File: src/rtl/spatz_vred_accumulator.sv
// Vector reduction accumulator: folds the SIMD lane's element stream into one
// scalar (sum/and/or/xor/min/max) and hands it back over a valid/ready port.
module spatz_vred_accumulator #(
    parameter int unsigned Width   = 8,
    parameter int unsigned VlWidth = 10
) (
    input  logic               clk_i,
    input  logic               rst_i,
    input  logic               cmd_valid_i,
    output logic               cmd_ready_o,
    input  logic [2:0]         cmd_op_i,
    input  logic               cmd_signed_i,
    input  logic [VlWidth-1:0] cmd_vl_i,
    input  logic [Width-1:0]   cmd_init_i,
    input  logic               elem_valid_i,
    output logic               elem_ready_o,
    input  logic [Width-1:0]   elem_data_i,
    output logic               res_valid_o,
    input  logic               res_ready_i,
    output logic [Width-1:0]   res_data_o,
    output logic               busy_o
);

    localparam logic [2:0] OP_SUM = 3'd0;
    localparam logic [2:0] OP_AND = 3'd1;
    localparam logic [2:0] OP_OR  = 3'd2;
    localparam logic [2:0] OP_XOR = 3'd3;
    localparam logic [2:0] OP_MIN = 3'd4;
    localparam logic [2:0] OP_MAX = 3'd5;

    typedef enum logic [1:0] {
        IDLE  = 2'd0,
        ACCUM = 2'd1,
        DONE  = 2'd2
    } state_e;

    state_e               state_q;
    logic [2:0]           op_q;
    logic                 signed_q;
    logic [VlWidth-1:0]   cnt_q;
    logic [Width-1:0]     acc_q;

    // One fold step; min/max compare in Width+1 bits so signed and unsigned
    // share a single signed comparator. Ties keep the accumulator.
    function automatic logic [Width-1:0] fold(
        input logic [2:0]       op,
        input logic             sgn,
        input logic [Width-1:0] acc,
        input logic [Width-1:0] elem
    );
        logic [Width:0]   acc_ext;
        logic [Width:0]   elem_ext;
        logic             elem_lt;
        logic             elem_gt;
        logic [Width-1:0] result;
        acc_ext  = {sgn & acc[Width-1], acc};
        elem_ext = {sgn & elem[Width-1], elem};
        elem_lt  = $signed(elem_ext) < $signed(acc_ext);
        elem_gt  = $signed(elem_ext) > $signed(acc_ext);
        result   = acc;
        case (op)
            OP_SUM:  result = acc + elem;
            OP_AND:  result = acc & elem;
            OP_OR:   result = acc | elem;
            OP_XOR:  result = acc ^ elem;
            OP_MIN:  result = elem_lt ? elem : acc;
            OP_MAX:  result = elem_gt ? elem : acc;
            default: result = acc;
        endcase
        return result;
    endfunction

    // Control and datapath registers.
    always_ff @(posedge clk_i) begin
        if (rst_i) begin
            state_q  <= IDLE;
            op_q     <= 3'd0;
            signed_q <= 1'b0;
            cnt_q    <= '0;
            acc_q    <= '0;
        end else begin
            case (state_q)
                IDLE: begin
                    if (cmd_valid_i) begin
                        op_q     <= cmd_op_i;
                        signed_q <= cmd_signed_i;
                        cnt_q    <= cmd_vl_i;
                        acc_q    <= cmd_init_i;
                        state_q  <= (cmd_vl_i == '0) ? DONE : ACCUM;
                    end
                end
                ACCUM: begin
                    if (elem_valid_i) begin
                        acc_q <= fold(op_q, signed_q, acc_q, elem_data_i);
                        cnt_q <= cnt_q - VlWidth'(1);
                        if (cnt_q == VlWidth'(1)) begin
                            state_q <= DONE;
                        end
                    end
                end
                DONE: begin
                    if (res_ready_i) begin
                        state_q <= IDLE;
                    end
                end
                default: state_q <= IDLE;
            endcase
        end
    end

    // Handshake outputs decode the state register directly.
    assign cmd_ready_o  = (state_q == IDLE);
    assign elem_ready_o = (state_q == ACCUM);
    assign res_valid_o  = (state_q == DONE);
    assign busy_o       = (state_q != IDLE);
    assign res_data_o   = acc_q;

endmodule
File: config.mk
export PLATFORM = ihp-sg13g2
export DESIGN_NAME = spatz_vred_accumulator
export DESIGN_NICKNAME = d
export VERILOG_FILES = /design/src/rtl/spatz_vred_accumulator.sv
export SDC_FILE = /design/constraint.sdc
export NUM_CORES = 1
export LEC_CHECK = 0
export BUFFER_PORTS_ARGS = -buffer_cell sg13g2_buf_2
export CORE_MARGIN = 24
export CORE_UTILIZATION = 44
export CTS_BUF_LIST = sg13g2_buf_8
export DETAILED_ROUTE_END_ITERATION = 8
export HOLD_SLACK_MARGIN = 0.08
export PLACE_DENSITY = 0.64
export SLEW_MARGIN = 20
export SYNTH_ARGS = -nofsm -noshare
export SYNTH_HDL_FRONTEND = slang
export SYNTH_SLANG_ARGS = --single-unit
export TNS_END_PERCENT = 50
File: constraint.sdc
create_clock -name clk_i -period 2.9 [get_ports clk_i]
set_input_delay 0.58 -clock clk_i [delete_from_list [all_inputs] [get_ports clk_i]]
set_output_delay 0.58 -clock clk_i [all_outputs]
set_load 0.02 [all_outputs]
==> flow_metrics.tcl, run 1 <==
set metrics [dict create \
    crit_arrival_ns 1.88 \
    fp.coreArea_um2 9435 \
    slew_viol_final 0 \
    relSlewSlack_pct 86.20 \
    rsz0062_at_grt "no" \
    vias_per_cell 6.145 \
    synth_ff_type "dfrbpq_1" \
    period_share_pct 64.46 \
    yosysSeqAreaShare_pct 26.57 \
    fillCellCount 611 \
    clkLatencyLatePin_ns 0.14 \
    track_usage_pct 6.487 \
    cts-resized-gates 0 \
    numCtsBuffers 5 \
    htree_levels 2 \
    grt_max_degree 9 \
    synth_seq_cells 24 \
    antenna_found_initial 0 \
    taps 0 \
    pwr_density_cell_nw_per_um2 249.4 \
    fin_total_pwr_uw 1268 \
    holdWs_ns 0.3000 \
    vias 2673 \
    portBuffers 46 \
    drt_iter0_drc 260 \
    layout.nets 472 \
    dp_hpwl_um 8386 \
    p_leak_uw 0.2831 \
    cts_setup_buffers 0 \
    die-area_um2 21990 \
    ys_warn_count 1 \
    synth.avg_cell_area_um2 12.43 \
    cap_violations 0 \
    outcome "complete, no violations" \
    grt-ovfl-total 0 \
    clk_pin_slew_ns 0.03 \
    postCtsHoldBufs 0 \
    ys_types 32 \
    most-common-layout-cells "buf_2, o21ai_1, a21oi_1" \
    utilization_pct 53.88 \
    drt-total-wl_um 10370 \
    diodes 0 \
    cts_tree "built" \
    post-route-min-period_ns 1.869 \
    clock-sinks 24 \
    drc 0 \
    netlist_area_um2 4425 \
    drv_fanout 0 \
    wire_per_inst_um 23.84 \
    grt_first_pass_wirelength_um 16560 \
    cts-root-buf "buf_8" \
    setup_viol 0 \
    peakVddDrop_mv 4.087 \
    max_freq_mhz 534.9 \
    cp.required_ns 2.91 \
    io_pins 47 \
    tightest_slew_ns 0.3459 \
    postRouteAntennaNets 0 \
    drive_gt1_share_pct 12.18 \
    crit_type "in2reg" \
    drtPass1Iterations 4 \
    path_max_fanout 8 \
    fin_skew_ns 0.004478 \
    grt_pass1_vias 2726 \
    clock_path_buffers 2 \
    netlist_instances 356 \
    setup_tns_ns 0 \
    worstSetupEndpointType "flip-flop" \
    die_h_um 148.3 \
    hp-class "reg2reg" \
    areaGrowthSynthToFinish_pct 14.88 \
    final_common_cell "buf_2" \
    rows 25 \
    hold_viol_final 0 \
    start_kind "primary input" \
    fp.dieW_um 148.3 \
    gp_congestion 0.5113 \
    start_util_pct 46.90 \
]
registers in the layout (all words and copies together), names as in the netlist:
register,cells
state_q,2
res_data_o,8
cnt_q,10
op_q,3
signed_q,1
power by group:
group	internal (uW)	switching (uW)
registers	519	37.1
logic	205	296
clock network	127	83.1
worst paths after layout:
kind	startpoint	end	slack, ns	depth (start not counted)
max	elem_data_i[1]	res_data_o[7]$_SDFFE_PP0P_	1.03	10
min	res_data_o[7]$_SDFFE_PP0P_	res_data_o[7]$_SDFFE_PP0P_	0.30	2
max reg2reg	res_data_o[7]$_SDFFE_PP0P_	res_data_o[7]$_SDFFE_PP0P_	1.22	9
min reg2reg	res_data_o[7]$_SDFFE_PP0P_	res_data_o[7]$_SDFFE_PP0P_	0.30	2
stage by stage:
step	cell area, um2	instances	setup WS, ns
6_report	5084	435	1.031
5_1_grt	5084	435	0.8884
4_1_cts	5084	435	1.038
3_5_place_dp	4966	430	0.8885
3_3_place_gp	4966	430	0.9272
2_1_floorplan	4592	379	1.215
metal layers:
layer	up-vias	wire length (um)	GRT usage, %
Metal5	-	0	0
Metal3	48	4935	10.87
Metal4	0	223	0
Metal2	1202	5212	15.58
Metal1	1423	-	-
logic make-up (layout without fill, tap and decap cells):
kind of cell	Yosys count	count (layout)	share of synthesized area [%]
AO/OA/AOI/OAI	119	119	27.55
AND/OR/NAND/NOR	153	153	31.53
other	1	24	0.1640
XOR/XNOR	11	11	3.608
buffers and inverters	42	98	8.119
flip-flops	24	24	26.57
multiplexers	6	6	2.460
synthesized netlist by cell type, types with 8 or more instances:
master	n	share of area (%)
nor3_1	15	3.1
nand2b_1	18	3.7
a21oi_1	39	8.0
buf_1	15	2.5
a22oi_1	9	2.2
xnor2_1	8	2.6
inv_1	14	1.7
a221oi_1	14	4.6
nand2_1	28	4.6
nor2_1	20	3.3
nor2b_1	15	3.1
dfrbpq_1	24	27
or2_1	13	2.7
o21ai_1	44	9.0
a21o_1	13	3.7
nand3_1	13	2.7
critical path, stage by stage:
cell      delay [ns]
buf_2           0.08
buf_1           0.14
nor2b_1         0.10
nor4_1          0.15
or4_1           0.15
and4_1          0.15
a221oi_1        0.05
buf_1           0.18
or4_1           0.23
a21oi_1         0.08
area by class of cell:
type	count	area [um2]	share of cell area (%)
clock buffers	5	117.9	2.320
inverters	14	76.20	1.499
multi-input cells	289	2883	56.71
flip-flops and latches	24	1176	23.13
tie cells	24	174.2	3.426
repair buffers	79	656.8	12.92
Power figures use the tool's default switching activity.
==> run 2, diff against run 1 <==
PLACE_DENSITY = 0.67   (was 0.64)
clock period = 1.5 ns   (was 2.9 ns; I/O delays follow)
==> run 2 against run 1 <==
  * Largest power group is now combinational cells
  * Largest cell class unchanged
  * Hold slack improved by 0.010 ns
  * Cell count rose by 12%
  * Core utilization rose by 5.7 points
==> flow_metrics.tcl, run 2 (synthesis gave the netlist of run 1 again) <==
set metrics [dict create \
    outcome "complete, no violations" \
    vias 2934 \
    clock_path_buffers 2 \
    drtPass1Iterations 4 \
    antenna_found_initial 0 \
    post-route-min-period_ns 1.451 \
    pwr_density_cell_nw_per_um2 460.3 \
    cts-root-buf "buf_8" \
    wl_metal2_um 5956 \
    fp.coreArea_um2 9435 \
    clkLatencyLatePin_ns 0.14 \
    die_h_um 148.3 \
    grt_pass1_vias 2890 \
    clock-sinks 24 \
    cts_tree "built" \
    die-area_um2 21990 \
    hold_viol_final 0 \
    fin_skew_ns 0.001202 \
    drv_fanout 0 \
    dp_hpwl_um 8822 \
    postRouteAntennaNets 0 \
    place_area_um2 5340 \
    cap_violations 0 \
    dp_cells 479 \
    max_freq_mhz 689.1 \
    cp.required_ns 1.52 \
    final_common_cell "buf_1" \
    clk_pin_slew_ns 0.03 \
    io_pins 47 \
    path_max_fanout 8 \
    p_leak_uw 0.2588 \
    regToRegSetupSlack_ns 0.06 \
    start_kind "primary input" \
    relSlewSlack_pct 85.42 \
    numCtsBuffers 5 \
    stdcell_count 489 \
    layout.nets 526 \
    htree_levels 2 \
    fp.dieW_um 148.3 \
    top_register "cnt_q" \
    setup_viol 0 \
    grt-ovfl-total 0 \
    drt-total-wl_um 11160 \
    grt_max_degree 9 \
    crit_type "in2reg" \
    rows 25 \
    areaGrowthSynthToFinish_pct 27.02 \
    track_usage_pct 6.803 \
    drt_iter0_drc 212 \
    period_share_pct 96.74 \
    drive_gt1_share_pct 16.77 \
    slew_viol_final 0 \
    hp-class "reg2reg" \
    portBuffers 46 \
    route.metal4.wl_um 299 \
    largest_reg_flops 10 \
    fin_area_um2 5621 \
    vias_per_cell 6.000 \
    wire_per_inst_um 22.83 \
    rsz0062_at_grt "yes" \
    tightest_slew_ns 0.3655 \
    most-common-layout-cells "buf_1, buf_2, o21ai_1" \
    grt_first_pass_wirelength_um 17420 \
    drc 0 \
    diodes 0 \
    taps 0 \
    wl_metal3_um 4876 \
    gp_congestion 0.5232 \
    peakVddDrop_mv 6.012 \
    fillCellCount 576 \
    start_util_pct 46.90 \
    crit_arrival_ns 1.47 \
    worstSetupEndpointType "flip-flop" \
]
## run 2: cell count changes in the layout (fill, tap and decap cells not counted), moves of 2 or more
| cell | delta |
|---|---|
| nor4_2 | +2 |
| nor2b_2 | +3 |
| nor4_1 | -2 |
| buf_2 | +9 |
| nor3_2 | +3 |
| nor2b_1 | -3 |
| buf_1 | +42 |
| dfrbpq_2 | +7 |
| buf_4 | +2 |
| nor3_1 | -3 |
| dfrbpq_1 | -7 |
## run 2: cell type report
type | count | area, um2 | area share [%]
Inverter | 14 | 76.20 | 1.356
Sequential cell | 24 | 1188 | 21.14
Multi-Input combinational cell | 289 | 2947 | 52.42
Tie cell | 24 | 174.2 | 3.099
Timing Repair Buffer | 133 | 1118 | 19.88
Clock buffer | 5 | 117.9 | 2.098
## run 2: critical path: stages
cell and delay [ns]:
buf_2 0.06, buf_1 0.07, nor2b_1 0.09, or2_1 0.14, nor4_2 0.17, nor3_2 0.07, a221oi_1 0.21, buf_2 0.18
or3_1 0.11, a21oi_2 0.05
## run 2: timing repair
item	4_1_cts	5_1_grt
setup endpoints to repair	6	13
hold buffers	0	0
hold endpoints to repair	0	0
setup buffers	1	4
pin swaps	1	17
gates resized for setup	1	23
## run 2: per-layer routing
metal	GRT usage (%)	part of all wire [%]
Metal2	17.02	53
Metal3	10.87	44
Metal4	0	2.7
Metal5	0	0.26
## run 2: worst paths after layout
path                                             from                          to  depth (start not counted)
worst min register to register  cnt_q[5]$_SDFFE_PP0P_       cnt_q[5]$_SDFFE_PP0P_                          2
worst max register to register   op_q[1]$_SDFFE_PP0P_  res_data_o[7]$_SDFFE_PP0P_                          8
worst max-delay path                   elem_data_i[5]  res_data_o[0]$_SDFFE_PP0P_                         10
worst min-delay path            cnt_q[5]$_SDFFE_PP0P_       cnt_q[5]$_SDFFE_PP0P_                          2
## run 2: power by group
part           switching (uW)  internal [uW]
registers                72.3           1010
clock network             165            246
logic                     615            478
## run 2: through the flow
| stage | util (%) | hold WS (ns) | setup slack, ns | setup TNS (ns) | power, uW |
|---|---|---|---|---|---|
| after floorplan | - | 0.2795 | 0.05837 | 0 | 1803 |
| after global placement | 56.60 | 0.3062 | -0.08093 | -0.4306 | 2100 |
| after detailed placement | 56.60 | 0.3097 | -0.1676 | -1.013 | 2121 |
| after CTS | 57.96 | 0.3177 | 0.01421 | 0 | 2543 |
| after global routing | 59.58 | 0.3214 | -0.06102 | -0.3327 | 2762 |
| final | 59.58 | 0.3103 | 0.04886 | 0 | 2588 |
==> run 3, diff against run 2 <==
CTS_BUF_LIST = sg13g2_buf_16   (was sg13g2_buf_8)
==> run 3 against run 2 <==
  * Non-clock buffer count fell by 1
  * Worst setup slack got worse by 0.0036 ns
  * Critical path depth is the same
  * Sequential power hardly changed
  * Largest power group is now registers
==> flow_metrics.tcl, run 3 (synthesis gave the netlist of run 1 again) <==
set metrics [dict create \
    wire_per_inst_um 22.70 \
    grt_max_degree 9 \
    io_pins 47 \
    top_usage_layer "Metal2" \
    hold_viol_final 0 \
    cts-root-buf "buf_16" \
    cpMostUsedCell "buf_2" \
    start_kind "primary input" \
    grt_pass1_vias 2904 \
    clk_pin_slew_ns 0.02 \
    most-common-layout-cells "buf_1, buf_2, o21ai_1" \
    pwr_density_cell_nw_per_um2 499.3 \
    fp.coreArea_um2 9435 \
    layout.nets 525 \
    critPathSlowestCell "a221oi_1" \
    grtUsagemetal2_pct 17.34 \
    numCtsBuffers 5 \
    slew_viol_final 0 \
    postRouteAntennaNets 0 \
    portBuffers 46 \
    hp-class "reg2reg" \
    path_max_fanout 8 \
    cp.required_ns 1.51 \
    clock_path_buffers 2 \
    vias 2897 \
    clock-sinks 24 \
    grt_first_pass_wirelength_um 17600 \
    vias_per_cell 5.936 \
    p_leak_uw 0.2555 \
    fin_skew_ns 0.001607 \
    crit_chain "buf_2, xnor2_1, buf_2, o21ai_1, a21oi_1, o21ai_1, a221oi_1, buf_2, nor2b_2, nor3_1" \
    clkLatencyLatePin_ns 0.13 \
    drv_fanout 0 \
    drtPass1Iterations 4 \
    outcome "complete, no violations" \
    drive_gt1_share_pct 17.21 \
    die-area_um2 21990 \
    fp.dieW_um 148.3 \
    rows 25 \
    fin_area_um2 5726 \
    final_common_cell "buf_1" \
    grt-ovfl-total 0 \
    peakVddDrop_mv 15.01 \
    cts_tree "built" \
    drt-total-wl_um 11080 \
    relSlewSlack_pct 86.11 \
    holdWs_ns 0.3094 \
    worstSetupEndpointType "flip-flop" \
    tightest_slew_ns 0.3483 \
    top_register "cnt_q" \
    largest_reg_flops 10 \
    taps 0 \
    die_h_um 148.3 \
    dp_hpwl_um 8822 \
    period_share_pct 96.99 \
    start_util_pct 46.90 \
    metal3_usage_pct 10.70 \
    drc 0 \
    diodes 0 \
    cap_violations 0 \
    antenna_found_initial 0 \
    areaGrowthSynthToFinish_pct 29.40 \
    slowest_delay_ns 0.24 \
    setup_viol 0 \
    crit_type "in2reg" \
    drt_iter0_drc 205 \
    htree_levels 2 \
    rsz0062_at_grt "yes" \
    gp_congestion 0.5232 \
    max_freq_mhz 687.4 \
    crit_arrival_ns 1.46 \
    track_usage_pct 6.821 \
    post-route-min-period_ns 1.455 \
    place_area_um2 5340 \
    use_metal4_pct 0 \
]
## run 3: timing repair
action | 4_1_cts | 5_1_grt
hold buffers | 0 | 0
endpoints found under the setup margin | 5 | 13
pin swaps | 1 | 16
setup buffers | 1 | 3
gates resized for setup | 1 | 25
## run 3: final cells by class
type	instances	area, um2
clock buffer	5	226.8
fill	565	3709
inverter	14	76.20
multi-input combinational	289	2948
sequential	24	1187
tie	24	174.2
timing repair buffer	132	1114
## run 3: final timing paths
path         slack, ns                    endpoint  depth (start not counted)                  startpoint
max               0.05  res_data_o[1]$_SDFFE_PP0P_                         10              elem_data_i[7]
min               0.31       cnt_q[5]$_SDFFE_PP0P_                          2       cnt_q[5]$_SDFFE_PP0P_
max reg2reg       0.05  res_data_o[1]$_SDFFE_PP0P_                          9  res_data_o[7]$_SDFFE_PP0P_
min reg2reg       0.31       cnt_q[5]$_SDFFE_PP0P_                          2       cnt_q[5]$_SDFFE_PP0P_
## run 3: power by group
part	internal (uW)	switching [uW]	total (uW)
clock network	485	196	682
logic	479	611	1090
registers	1010	75.4	1090
## run 3: per-layer routing
| metal | wire [um] | share of wire (%) | vias up |
|---|---|---|---|
| Metal1 | - | - | 1528 |
| Metal2 | 6005 | 54 | 1318 |
| Metal3 | 4850 | 44 | 51 |
| Metal4 | 222 | 2.0 | 0 |
| Metal5 | 0 | 0 | - |
## run 3: per-stage QoR
| step | setup TNS (ns) | util (%) | setup WS (ns) | instances | total power (uW) |
|---|---|---|---|---|---|
| 4_1_cts | 0 | 59.12 | 0.0002366 | 485 | 2818 |
| 5_1_grt | -0.2672 | 60.69 | -0.05401 | 488 | 3027 |
| 3_5_place_dp | -1.013 | 56.60 | -0.1676 | 479 | 2121 |
| 6_report | 0 | 60.69 | 0.04522 | 488 | 2859 |
| 3_3_place_gp | -0.4306 | 56.60 | -0.08093 | 479 | 2100 |
| 2_1_floorplan | 0 | - | 0.05837 | 379 | 1803 |
## run 3: critical path, delay by kind of cell
kind | cells | cell delay, ns
AO/OA/AOI/OAI | 4 | 0.46
XOR/XNOR | 1 | 0.16
AND/OR/NAND/NOR | 2 | 0.16
buffers and inverters | 3 | 0.38
